File: config.mk
export PLATFORM = ihp-sg13g2
export DESIGN_NAME = tone_decoder
export DESIGN_NICKNAME = d
export VERILOG_FILES = /design/src/rtl/tone_decoder.sv
export SDC_FILE = /design/constraint.sdc
export NUM_CORES = 1
export LEC_CHECK = 0
export BUFFER_PORTS_ARGS = -buffer_cell sg13g2_buf_2
export CAP_MARGIN = 10
export CORE_AREA = 35 35 142 145
export DETAILED_ROUTE_END_ITERATION = 12
export DIE_AREA = 0 0 177 180
export PLACE_DENSITY = 0.73
export SLEW_MARGIN = 20
export SYNTH_ARGS = -nofsm -noshare
export SYNTH_HDL_FRONTEND = slang
export SYNTH_SLANG_ARGS = --single-unit
File: constraint.sdc
create_clock -name clk -period 6.65 [get_ports clk]
set_clock_uncertainty 0.05 [all_clocks]
set_input_delay 1.33 -clock clk [delete_from_list [all_inputs] [get_ports clk]]
set_output_delay 1.33 -clock clk [all_outputs]
set_load 0.03 [all_outputs]
File: src/rtl/tone_decoder.sv
// Tone decoder: measures the period of a synchronized square wave, classifies it
// against the seven note windows and locks a note after CONFIRM matching periods.
module tone_decoder #(
  parameter int clkSpeed = 25,
  parameter int CONFIRM  = 3,
  parameter int TIMEOUT  = 227272
) (
  input  logic       clk,
  input  logic       reset,
  input  logic       wave,
  output logic [2:0] note,
  output logic       valid,
  output logic       change,
  output logic [7:0] led
);

  localparam int MW = $clog2(CONFIRM + 1);
  localparam logic [19:0]   TMAX = 20'(TIMEOUT);
  localparam logic [MW-1:0] CMAX = MW'(CONFIRM);

  typedef enum logic [1:0] {IDLE, ARMED, TRACK} state_t;

  function automatic int nominal(input int k);
    case (k)
      0:       nominal = clkSpeed * 1000000 / 220;
      1:       nominal = clkSpeed * 1000000 / 247;
      2:       nominal = clkSpeed * 1000000 / 261;
      3:       nominal = clkSpeed * 1000000 / 294;
      4:       nominal = clkSpeed * 1000000 / 330;
      5:       nominal = clkSpeed * 1000000 / 349;
      default: nominal = clkSpeed * 1000000 / 392;
    endcase
  endfunction

  state_t          state_reg, state_next;
  logic [2:0]      sync_reg;
  logic [19:0]     count_reg, count_next;
  logic [MW-1:0]   match_reg, match_next;
  logic [2:0]      cand_reg, cand_next;
  logic [2:0]      note_next;
  logic            valid_next, change_next;
  logic [7:0]      led_next;
  logic            rise;
  logic            at_timeout;
  logic [20:0]     period;
  logic [6:0]      hit;
  logic            classified;
  logic [2:0]      cls;

  assign rise       = sync_reg[1] & ~sync_reg[2];
  assign at_timeout = (count_reg == TMAX);
  assign period     = {1'b0, count_reg} + 21'd1;

  genvar gi;
  generate
    for (gi = 0; gi < 7; gi++) begin : g_win
      localparam int NOM = nominal(gi);
      localparam logic [20:0] LO = 21'(NOM - (NOM >> 5));
      localparam logic [20:0] HI = 21'(NOM + (NOM >> 5));
      assign hit[gi] = (period >= LO) && (period <= HI);
    end
  endgenerate

  // Adjacent windows can touch at some clock rates; the lower note index wins.
  always_comb begin
    classified = |hit;
    cls        = 3'd0;
    for (int i = 6; i >= 0; i--) begin
      if (hit[i]) cls = 3'(i);
    end
  end

  always_comb begin
    state_next  = state_reg;
    count_next  = at_timeout ? count_reg : count_reg + 20'd1;
    match_next  = match_reg;
    cand_next   = cand_reg;
    note_next   = note;
    valid_next  = valid;
    change_next = 1'b0;

    if ((match_reg == CMAX) && (!valid || (cand_reg != note))) begin
      note_next   = cand_reg;
      valid_next  = 1'b1;
      change_next = 1'b1;
    end

    if (rise) begin
      count_next = '0;
      if (state_reg == IDLE) begin
        state_next = ARMED;
      end else begin
        state_next = TRACK;
        if (!classified) begin
          match_next = '0;
        end else if (cls == cand_reg) begin
          match_next = (match_reg == CMAX) ? match_reg : match_reg + MW'(1);
        end else begin
          cand_next  = cls;
          match_next = MW'(1);
        end
      end
    end else if (at_timeout && (state_reg != IDLE)) begin
      // Silence: drop the lock but keep the last note visible.
      state_next  = IDLE;
      match_next  = '0;
      cand_next   = '0;
      note_next   = note;
      valid_next  = 1'b0;
      change_next = valid;
    end

    led_next = valid_next ? {1'b1, 7'b1 << note_next} : 8'b0;
  end

  always_ff @(posedge clk or posedge reset) begin
    if (reset) begin
      state_reg <= IDLE;
      sync_reg  <= '0;
      count_reg <= '0;
      match_reg <= '0;
      cand_reg  <= '0;
      note      <= '0;
      valid     <= 1'b0;
      change    <= 1'b0;
      led       <= '0;
    end else begin
      state_reg <= state_next;
      sync_reg  <= {sync_reg[1:0], wave};
      count_reg <= count_next;
      match_reg <= match_next;
      cand_reg  <= cand_next;
      note      <= note_next;
      valid     <= valid_next;
      change    <= change_next;
      led       <= led_next;
    end
  end

endmodule

==> key figures, run 1 <==
Run status
  – Outcome: completed

Synthesis
  – Post-Syn Area: 0.006147 mm^2
  – Syn_nets: 465
  – Compound-Gate Fraction of Synth Area: 15.28%
  – Simple-Gate Fraction of Synth Area: 35.10%
  – Sequential share of the synthesized area: 33.47%
  – Synth cell types: 32
  – Syn avg cell area: 13.31 um^2
  – Mapped Cells: 462
  – Xor and xnor area share after synthesis: 5.195%
  – Synth warn: 1
  – Mux cell area share after synthesis: 2.952%
  – Yosys reg bits: 42
  – Main combinational cell family by area after synthesis: simple AND/OR/NAND/NOR gates
  – Most common flop cell mapped by yosys: dfrbpq_1

Floorplan
  – Initial core utilization: 54.50%
  – DIE WIDTH: 177 um
  – Core region area: 0.01128 mm^2
  – Die height: 180 um
  – Cell Rows: 28
  – Ports: 16
  – N_taps: 0
  – Overall die area: 0.03186 mm^2

Power
  – Pint: 435.8 uW
  – Gate power share: 14.3%
  – Power share of the sequential group: 65.3%
  – Switching Share: 21.43%
  – Pwr per Cell Area: 87.91 mW/mm^2
  – Leak Pwr: 0.3318 uW
  – Clock Power Share: 20.4%
  – VDD IR max: 886.0 uV
  – Net Sw Power: 119.0 uW

Place
  – Placed instance area: 0.006151 mm^2
  – Post-place setup slack: 3747 ps
  – Placer Congestion: 0.5069
  – Dpl hpwl: 10.69 mm
  – Port Buffers: 15

GRT
  – Initial antenna violation count: 0
  – Pin count of the biggest net entering global routing: 9
  – Grt ovf: 0
  – First-pass GRT wire length: 21.15 mm
  – Tot GR Track Use: 5.576%
  – Vias in the first global route: 3297

Detailed routing
  – DR pass1 iterations: 5
  – Vias per cell: 7.434
  – Vias: 3583
  – Routed Metal3 length: 5.923 mm
  – Drt initial violations: 325
  – Top routing layer in use: Metal5
  – ANT nets after route: 0
  – WL final: 13.44 mm
  – Wire per inst: 27.88 um
  – Drt drc: 0
  – WL Metal2: 5.837 mm
  – Metal4 Routed Length: 1.545 mm

Clock tree
  – Post_cts resized: 0
  – Hold_buf cts: 0
  – Num CTS Buffers: 9
  – H-tree depth reported by CTS: 3
  – Setup bufs post-CTS: 0
  – Reg clk slew, reported paths: 50 ps
  – CTS Sinks: 42
  – CTS tree: done
  – Worst skew pair latency: 230 ps
  – CTS root buffer: buf_4
  – CTS Buffer Depth: 2

STA
  – Worst-margin pin slew: 481.9 ps
  – Setup TNS Final: 0 ps
  – Final-report hold violation count: 0
  – Hold WS: 147.0 ps
  – Max-slew violation count: 0
  – Fmax: 331.9 MHz
  – RSZ-0062 raised after global routing: false
  – Final period util: 45.31%
  – Final setup vio count: 0
  – Max-fanout violation count: 0
  – Min Tclk post-route: 3013 ps
  – Setup slack after layout: 3637 ps
  – Slew HR: 80.78%

Worst hold path
  – Hold Path Class: flop to flop

Finish
  – Antenna diodes: 0
  – FF+latch area: 0.002058 mm^2
  – # fillers: 642
  – Area Overhead vs Synth: 2.715%
  – Number of nets in the layout: 481
  – Multi-input logic area: 0.003598 mm^2
  – Layout cell share with drive strength beyond 1: 6.224%
  – Largest register FFs: 20
  – Final Util: 55.98%
  – Final Cell Area: 0.006314 mm^2

Critical path
  – Max FO, Critical Path: 8
  – Req. time, crit path: 6710 ps
  – CP Capture Type: flop
  – Worst EP arrival: 3080 ps
  – WS Path Type: flop to flop
  – Crit path launch type: flop

Flow run
  – Max-cap violations: 0
==> routing by layer <==
metal | GRT usage [%] | vias up
Metal5 | 0.06621 | -
Metal4 | 0.4297 | 24
Metal3 | 8.683 | 229
Metal2 | 13.60 | 1647
Metal1 | - | 1683
==> worst max-delay path: stages, from the launching register on <==
cell and delay (ps):
dfrbpq_1 260, nand4_1 430, nor4_2 480, xnor2_1 250
nor4_1 250, a21oi_1 120, o21ai_1 240, a221oi_1 160
xor2_1 150, a221oi_1 290, mux2_1 220
==> cells in the final DEF, fill, tap and decap left out, types with 5 or more instances in the layout <==
cell type,Yosys,routed
o21ai_1,38,38
nand2_1,33,33
inv_1,22,28
buf_1,37,33
or4_1,8,8
nand3_1,20,20
buf_4,1,9
and2_1,16,16
nor3_1,21,21
dfrbpq_1,42,42
a21oi_1,24,24
a221oi_1,8,8
xnor2_1,18,18
and4_1,6,6
nand3b_1,8,8
mux2_1,10,10
nand4_1,23,23
a22oi_1,11,11
or2_1,7,7
nor2_1,58,58
a21o_1,10,10
nor4_1,5,5
nor2b_1,10,10
nand2b_1,6,6
buf_2,2,15
==> synth_stat cells, types with 6 or more instances <==
cell type  instances  share of area (%)
a21o_1            10                2.1
a21oi_1           24                3.5
a221oi_1           8                1.9
a22oi_1           11                1.9
and2_1            16                2.4
and4_1             6                1.4
buf_1             37                4.4
dfrbpq_1          42                 33
inv_1             22                1.9
mux2_1            10                3.0
nand2_1           33                3.9
nand2b_1           6               0.89
nand3_1           20                3.0
nand3b_1           8                1.7
nand4_1           23                4.1
nor2_1            58                6.8
nor2b_1           10                1.5
nor3_1            21                3.1
o21ai_1           38                5.6
or2_1              7                1.0
or4_1              8                1.9
xnor2_1           18                4.3
==> final cells by class <==
cell class	count	area share [%]
sequential	42	32.59
clock buffer	9	2.069
timing repair buffer	48	5.948
clock inverter	6	0.5172
multi-input combinational	355	56.98
inverter	22	1.897
==> per-stage QoR <==
step | total power [uW] | cells
after global placement | 443.6 | 467
after floorplan | 434.6 | 462
after CTS | 556.2 | 482
after detailed placement | 444.7 | 467
final | 555.1 | 482
after global routing | 578.0 | 482
==> cells by family (layout without fill, tap and decap cells) <==
group,Yosys count,after routing
AOI/OAI and AO/OA,92,92
xor gates and xnor gates,22,22
buffers and inverters,65,85
DFF,42,42
muxes,10,10
and+or+nand+nor,231,231
==> power groups by stage <==
| stage | logic (uW) | clock network, uW | registers, uW |
|---|---|---|---|
| finish | 79.3 | 113 | 363 |
| global route | 87.3 | 127 | 363 |
| CTS | 77.7 | 116 | 362 |
| detailed placement | 77.4 | 0 | 367 |
| global placement | 77.2 | 0 | 366 |
| floorplan | 69.9 | 0 | 365 |
==> path summary, 6_finish.rpt <==
check | startpoint | endpoint | slack, ps | depth (start not counted)
worst max-delay path | count_reg[0]$_DFFE_PP0P_ | cand_reg[2]$_DFFE_PP0P_ | 3640 | 10
worst min-delay path | sync_reg[0]$_DFF_PP0_ | sync_reg[1]$_DFF_PP0_ | 150 | 0
worst max register to register | count_reg[0]$_DFFE_PP0P_ | cand_reg[2]$_DFFE_PP0P_ | 3640 | 10
worst min register to register | sync_reg[0]$_DFF_PP0_ | sync_reg[1]$_DFF_PP0_ | 150 | 0
max in group asynchronous | reset | cand_reg[2]$_DFFE_PP0P_ | 4610 | 4
min in group asynchronous | reset | count_reg[1]$_DFFE_PP0P_ | 1380 | 2
Power figures use the tool's default switching activity.
==> inputs of run 2 (changes only) <==
Settings changed: ABC_AREA set to 1, CORE_AREA 35 35 142 145 to 35 35 138 141, DIE_AREA 0 0 177 180 to 0 0 173 176.
Clock period 6.65 ns to 3.1 ns, I/O delays scaled along.
==> key figures, run 2 <==
Synthesis
  – Largest cells by area after synthesis: dfrbpq_1 36%, nand2_1 11%, nor2_1 11%, nand3_1 6.7%, inv_1 5.7%
  – Yosys reg bits: 42 (unchanged)
  – Area leader, netlist: dfrbpq_1
  – Sequential share of the synthesized area: 36.21% (+2.7 points)
  – Yosys top cell area share: 36.21% (+2.7 points)
  – Most instantiated library cell after synthesis: nand2_1
  – Top post-synthesis cells by count: 90 x nand2_1, 86 x nor2_1, 60 x inv_1, 42 x dfrbpq_1, 42 x nand3_1
  – Mapped Cells: 477 (+3.2%)
  – Synth cell types: 27 (-16%)
  – Synth warn: 1 (unchanged)
  – Syn_nets: 480 (+3.2%)
  – Post-Syn Area: 0.005683 mm^2 (-7.6%)
  – Most common flop cell mapped by yosys: dfrbpq_1
  – Syn avg cell area: 11.91 um^2 (-10%)

Finish
  – Multi-input logic area: 0.003155 mm^2 (-12%)
  – # fillers: 626 (-2.5%)
  – Area Overhead vs Synth: 5.332%
  – Antenna diodes: 0 (unchanged)
  – Commonest cells after routing, fill and taps aside: 90 x nand2_1, 86 x nor2_1, 66 x inv_1, 42 x nand3_1, 41 x dfrbpq_1
  – Largest register FFs: 20 (unchanged)
  – FF+latch area: 0.002059 mm^2 (about the same)
  – Layout cell share with drive strength beyond 1: 12.87% (+6.6 points)
  – Number of nets in the layout: 512 (+6.4%)
  – Most common cell after layout, fill and taps aside: nand2_1

STA
  – Slew HR: 85.86% (+5.1 points)
  – Worst-margin pin slew: 354.5 ps (-127.5 ps)
  – Hold WS: 147.8 ps (+0.7440 ps)
  – Final setup vio count: 0 (unchanged)
  – Min Tclk post-route: 2848 ps (-165.3 ps)
  – RSZ-0062 raised after global routing: false
  – Max-fanout violation count: 0 (unchanged)
  – Fmax: 351.2 MHz (+5.8%)
  – Max-slew violation count: 0 (unchanged)
  – Final-report hold violation count: 0 (unchanged)
  – Final period util: 91.86% (+47 points)
  – Setup TNS Final: 0 ps (unchanged)

Critical path
  – Crit path launch type: flop
  – WS Path Type: flop to flop
  – Reg2Reg Setup Slack: 250 ps (-3380 ps)
  – Worst EP arrival: 2910 ps (-170 ps)
  – Req. time, crit path: 3160 ps (-3550 ps)
  – Reg-to-reg critical path endpoint: cand_reg[0]$_DFFE_PP0P_
  – CP Capture Type: flop
  – Reg2reg path depth: 24 (+14)
  – Worst flop-to-flop path startpoint: count_reg[3]$_DFFE_PP0P_
  – Worst Setup SP: count_reg[3]$_DFFE_PP0P_
  – Max FO, Critical Path: 7 (-1)

Floorplan
  – Overall die area: 0.03045 mm^2 (-4.4%)
  – Ports: 16 (unchanged)
  – Core region area: 0.01048 mm^2 (-7.0%)
  – Die height: 176 um (-2.2%)
  – Cell Rows: 27 (-3.6%)
  – DIE WIDTH: 173 um (-2.3%)
  – Initial core utilization: 54.21% (-0.30 points)
  – N_taps: 0 (unchanged)

Clock tree
  – H-tree depth reported by CTS: 3 (unchanged)
  – Num CTS Buffers: 9 (unchanged)
  – CTS Buffer Depth: 2 (unchanged)
  – Reg clk slew, reported paths: 50 ps (about the same)
  – CTS root buffer: buf_4
  – CTS Sinks: 42 (unchanged)
  – CTS tree: done
  – Worst skew pair latency: 230 ps (about the same)

Detailed routing
  – Routed Metal3 length: 5.163 mm (-13%)
  – WL Metal2: 5.878 mm (+0.70%)
  – WL final: 11.45 mm (-15%)
  – Vias per cell: 6.074 (-18%)
  – Metal4 Routed Length: 410 um (-73%)
  – Vias: 3116 (-13%)
  – Wire per inst: 22.32 um (-20%)
  – Drt drc: 0 (unchanged)
  – Drt initial violations: 219 (-33%)
  – ANT nets after route: 0 (unchanged)
  – DR pass1 iterations: 4 (-1)

Power
  – Gate power share: 12.0% (-2.3 points)
  – Leak Pwr: 0.2967 uW (-11%)
  – VDD IR max: 2271 uV (+160%)
  – Clock Power Share: 20.3% (about the same)
  – Pint: 908.1 uW (+110%)
  – Power share of the sequential group: 67.8% (+2.5 points)
  – Net Sw Power: 235.0 uW (+98%)
  – Pwr per Cell Area: 191.0 mW/mm^2 (+120%)
  – Switching Share: 20.56% (-0.87 points)

GRT
  – First-pass GRT wire length: 18.24 mm (-14%)
  – Tot GR Track Use: 5.014% (-0.56 points)
  – Pin count of the biggest net entering global routing: 9 (unchanged)
  – Vias in the first global route: 3085 (-6.4%)
  – Initial antenna violation count: 0 (unchanged)
  – Grt ovf: 0 (unchanged)

Place
  – Dpl hpwl: 9.512 mm (-11%)
  – Placer Congestion: 0.4695 (-7.4%)
  – Port Buffers: 15 (unchanged)

Flow run
  – Max-cap violations: 0 (unchanged)

Run status
  – Outcome: completed

Worst hold path
  – Hold Path Class: flop to flop
  – Min-Delay Path Depth: 0 (unchanged)
  – Min-Delay Startpoint: sync_reg[0]$_DFF_PP0_
  – Hold Path Sink: sync_reg[1]$_DFF_PP0_
[run 2: timing repair]
action / in CTS / in global routing
endpoints found under the setup margin: 0 / 3
setup buffers: 0 / 5
gates resized for setup: 0 / 1
hold buffers: 0 / 0
[run 2: how the worst max path moves through the flow]
stage / end / cells past startpoint
floorplan: cand_reg[1]$_DFFE_PP0P_ / 27
global placement: cand_reg[1]$_DFFE_PP0P_ / 23
detailed placement: cand_reg[0]$_DFFE_PP0P_ / 25
CTS: cand_reg[0]$_DFFE_PP0P_ / 25
global route: cand_reg[0]$_DFFE_PP0P_ / 25
finish: cand_reg[0]$_DFFE_PP0P_ / 24
[run 2: area by class of cell]
class | count | share of cell area [%]
inverters | 62 | 5.699
repair buffers | 32 | 4.456
clock inverters | 6 | 0.5456
clock buffers | 9 | 2.182
multi-input cells | 362 | 52.71
flip-flops and latches | 42 | 34.40
[run 2: through the flow]
| stage | utilization (%) | area [um^2] | std cells | setup slack [ps] | power, uW |
|---|---|---|---|---|---|
| 2_1_floorplan | - | 5683 | 477 | 758.9 | 884.3 |
| 3_3_place_gp | 55.11 | 5777 | 493 | 336.2 | 910.2 |
| 3_5_place_dp | 55.11 | 5777 | 493 | 244.3 | 914.0 |
| 4_1_cts | 56.66 | 5940 | 508 | 231.2 | 1142 |
| 5_1_grt | 57.10 | 5986 | 513 | 28.72 | 1186 |
| 6_report | 57.10 | 5986 | 513 | 252.2 | 1143 |
[run 2: routing by layer]
| metal | GRT usage [%] | vias to the layer above | part of all wire [%] |
|---|---|---|---|
| Metal1 | - | 1628 | - |
| Metal2 | 12.49 | 1401 | 51 |
| Metal3 | 8.042 | 87 | 45 |
| Metal4 | 0.02880 | 0 | 3.6 |
| Metal5 | 0 | - | 0 |
[run 2: kinds of logic after synthesis]
| logic type | share of synthesized area (%) |
|---|---|
| compound gates | 7.216 |
| xor+xnor | 1.277 |
| buf+inv | 8.269 |
| flops | 36.21 |
| simple gates | 47.03 |
[run 2: worst max-delay path, cell delays in order, from the launching register on]
cell and delay, ps:
dfrbpq_1 240, inv_1 140, nor3_2 160, nand3_1 160, nor3_2 130, nand3_1 240, nor3_2 180, nand2_2 110
nand2_2 80, nand2_2 100, nor2_2 180, nand3_1 130, nand2_1 50, nand2_1 70, nand2_2 50, nand2_2 70
nor3_1 110, nor2_1 70, nor2_2 80, nand2_2 60, nand2_2 40, nand2_2 80, nand2_2 60, nand2_1 60
nand2_1 40
[run 2: power groups by stage]
stage / sequential [uW] / clock (uW) / combinational [uW]
final: 775 / 232 / 137
after global routing: 775 / 261 / 150
after CTS: 773 / 237 / 132
after detailed placement: 783 / 0 / 131
after global placement: 782 / 0 / 128
after floorplan: 776 / 0 / 108
==> inputs of run 3 (changes only) <==
Settings changed: ABC_AREA 1 to not set, CAP_MARGIN 10 to not set, CORE_AREA 35 35 138 141 to 35 35 142 145, DIE_AREA 0 0 173 176 to 0 0 177 180.
==> key figures, run 3 (same netlist as run 1, synthesis figures left out) <==
Critical path
  – WS Path Type: flop to flop
  – Worst EP arrival: 2850 ps (-60 ps)
  – Worst path depth: 11 (-54%)
  – Crit path launch type: flop
  – Slowest-stage cell, CP: nor4_2
  – CP Buf/Inv Count: 1 (unchanged)
  – CP Capture Type: flop
  – Req. time, crit path: 3160 ps (about the same)
  – Top delay family on crit path: simple AND/OR/NAND/NOR gates
  – Worst flop-to-flop path startpoint: count_reg[0]$_DFFE_PP0P_
  – Reg2Reg Setup Slack: 310 ps (+60 ps)
  – Reg-to-reg critical path endpoint: cand_reg[2]$_DFFE_PP0P_
  – Max FO, Critical Path: 8 (+1)
  – CP peak stage delay: 350 ps (+110 ps)
  – Crit path cell chain: nand4_1, buf_1, nor4_2, nand3_1, o21ai_1, and4_1, o21ai_1, a221oi_1, xor2_1, a221oi_1, mux2_1
  – Reg2reg path depth: 11 (-54%)

Floorplan
  – Die height: 180 um (+2.3%)
  – Core region area: 0.01128 mm^2 (+7.6%)
  – Overall die area: 0.03186 mm^2 (+4.6%)
  – DIE WIDTH: 177 um (+2.3%)
  – Cell Rows: 28 (+3.7%)
  – Ports: 16 (unchanged)
  – Initial core utilization: 54.50% (+0.30 points)
  – N_taps: 0 (unchanged)

Clock tree
  – CTS root buffer: buf_4
  – CTS Sinks: 42 (unchanged)
  – H-tree depth reported by CTS: 3 (unchanged)
  – CTS Buffer Depth: 2 (unchanged)
  – Hold_buf cts: 0 (unchanged)
  – Num CTS Buffers: 9 (unchanged)
  – CTS tree: done
  – Post_cts resized: 0 (unchanged)
  – Reg clk slew, reported paths: 50 ps (about the same)
  – Setup bufs post-CTS: 0 (unchanged)
  – Worst skew pair latency: 230 ps (about the same)

Power
  – Pint: 935.4 uW (+3.0%)
  – Leak Pwr: 0.3289 uW (+11%)
  – Net Sw Power: 255.6 uW (+8.8%)
  – Power consumption: 1191 uW (+4.2%)
  – Power share of the sequential group: 65.3% (-2.5 points)
  – Gate power share: 14.3% (+2.3 points)
  – VDD IR max: 1585 uV (-30%)
  – Clock Power Share: 20.4% (about the same)
  – Pwr per Cell Area: 188.2 mW/mm^2 (-1.5%)
  – Switching Share: 21.46% (+0.90 points)

GRT
  – Initial antenna violation count: 0 (unchanged)
  – Vias in the first global route: 3402 (+10%)
  – Tot GR Track Use: 5.609% (+0.60 points)
  – Pin count of the biggest net entering global routing: 9 (unchanged)
  – Grt ovf: 0 (unchanged)
  – First-pass GRT wire length: 21.34 mm (+17%)

STA
  – Final period util: 90.01% (-1.9 points)
  – Worst-margin pin slew: 459.5 ps (+105.0 ps)
  – Setup TNS Final: 0 ps (unchanged)
  – Slew HR: 81.68% (-4.2 points)
  – RSZ-0062 raised after global routing: false
  – Final setup vio count: 0 (unchanged)
  – Max-slew violation count: 0 (unchanged)
  – Fmax: 358.4 MHz (+2.1%)
  – Final-report hold violation count: 0 (unchanged)
  – Max-fanout violation count: 0 (unchanged)
  – Min Tclk post-route: 2790 ps (-57.47 ps)
  – Setup slack after layout: 309.7 ps (+57.47 ps)
  – Hold WS: 146.4 ps (-1.306 ps)

Detailed routing
  – WL final: 13.31 mm (+16%)
  – Wire per inst: 27.50 um (+23%)
  – Drt drc: 0 (unchanged)
  – Vias: 3511 (+13%)
  – Vias per cell: 7.254 (+19%)
  – Metal4 Routed Length: 1.174 mm (+190%)
  – Routed Metal3 length: 6.099 mm (+18%)
  – DR pass1 iterations: 4 (unchanged)
  – ANT nets after route: 0 (unchanged)
  – Drt initial violations: 306 (+40%)
  – WL Metal2: 5.963 mm (+1.4%)

Worst hold path
  – Min-Delay Path Depth: 0 (unchanged)
  – Hold Path Sink: sync_reg[1]$_DFF_PP0_
  – Hold Path Class: flop to flop
  – Min-Delay Startpoint: sync_reg[0]$_DFF_PP0_

Finish
  – Most common cell after layout, fill and taps aside: nor2_1
  – Largest register FFs: 20 (unchanged)
  – # fillers: 661 (+5.6%)
  – Antenna diodes: 0 (unchanged)
  – Area Overhead vs Synth: 2.981%
  – Layout cell share with drive strength beyond 1: 6.405% (-6.5 points)
  – Number of nets in the layout: 483 (-5.7%)
  – Commonest cells after routing, fill and taps aside: 58 x nor2_1, 42 x dfrbpq_1, 38 x o21ai_1, 34 x buf_1, 33 x nand2_1

Run status
  – Outcome: completed

Place
  – Post-place setup slack: 355.8 ps (+111.5 ps)
  – Port Buffers: 15 (unchanged)
  – Placer Congestion: 0.4789 (+2.0%)
  – Dpl hpwl: 10.62 mm (+12%)

Flow run
  – Max-cap violations: 0 (unchanged)
==> run 3: final cells by class <==
class / count / area [um^2] / area share (%)
Multi-Input combinational cell: 355 / 3598 / 56.84
Sequential cell: 42 / 2058 / 32.50
Clock inverter: 6 / 32.66 / 0.5159
Clock buffer: 9 / 130.6 / 2.064
Timing Repair Buffer: 50 / 391.9 / 6.191
Inverter: 22 / 119.8 / 1.892
==> run 3: worst max path at each step <==
stage / to / slack (ps) / start
3_3_place_gp: cand_reg[2]$_DFFE_PP0P_ / 470 / count_reg[0]$_DFFE_PP0P_
6_report: cand_reg[2]$_DFFE_PP0P_ / 310 / count_reg[0]$_DFFE_PP0P_
2_1_floorplan: cand_reg[2]$_DFFE_PP0P_ / 810 / count_reg[3]$_DFFE_PP0P_
5_1_grt: cand_reg[0]$_DFFE_PP0P_ / 90 / count_reg[0]$_DFFE_PP0P_
3_5_place_dp: cand_reg[0]$_DFFE_PP0P_ / 360 / count_reg[0]$_DFFE_PP0P_
4_1_cts: cand_reg[0]$_DFFE_PP0P_ / 340 / count_reg[0]$_DFFE_PP0P_
==> run 3: routing by layer <==
metal	share of wire, %	up-vias	global-route usage (%)
Metal1	-	1684	-
Metal2	45	1648	12.82
Metal3	46	170	9.403
Metal4	8.8	9	0.5506
Metal5	0.53	-	0
==> run 3: per-stage QoR <==
stage                     utilization, %  cell area [um^2]  cells
after global placement             54.68              6167    469
final                              56.13              6330    484
after global routing               56.13              6330    484
after CTS                          56.13              6330    484
after floorplan                        -              6147    462
after detailed placement           54.68              6167    469
==> run 3: power by group through the flow <==
| stage | Combinational [uW] | Clock [uW] | Sequential (uW) |
|---|---|---|---|
| 6_report | 170 | 243 | 778 |
| 5_1_grt | 189 | 272 | 780 |
| 4_1_cts | 166 | 252 | 777 |
| 3_5_place_dp | 165 | 0 | 788 |
| 3_3_place_gp | 166 | 0 | 786 |
| 2_1_floorplan | 150 | 0 | 782 |
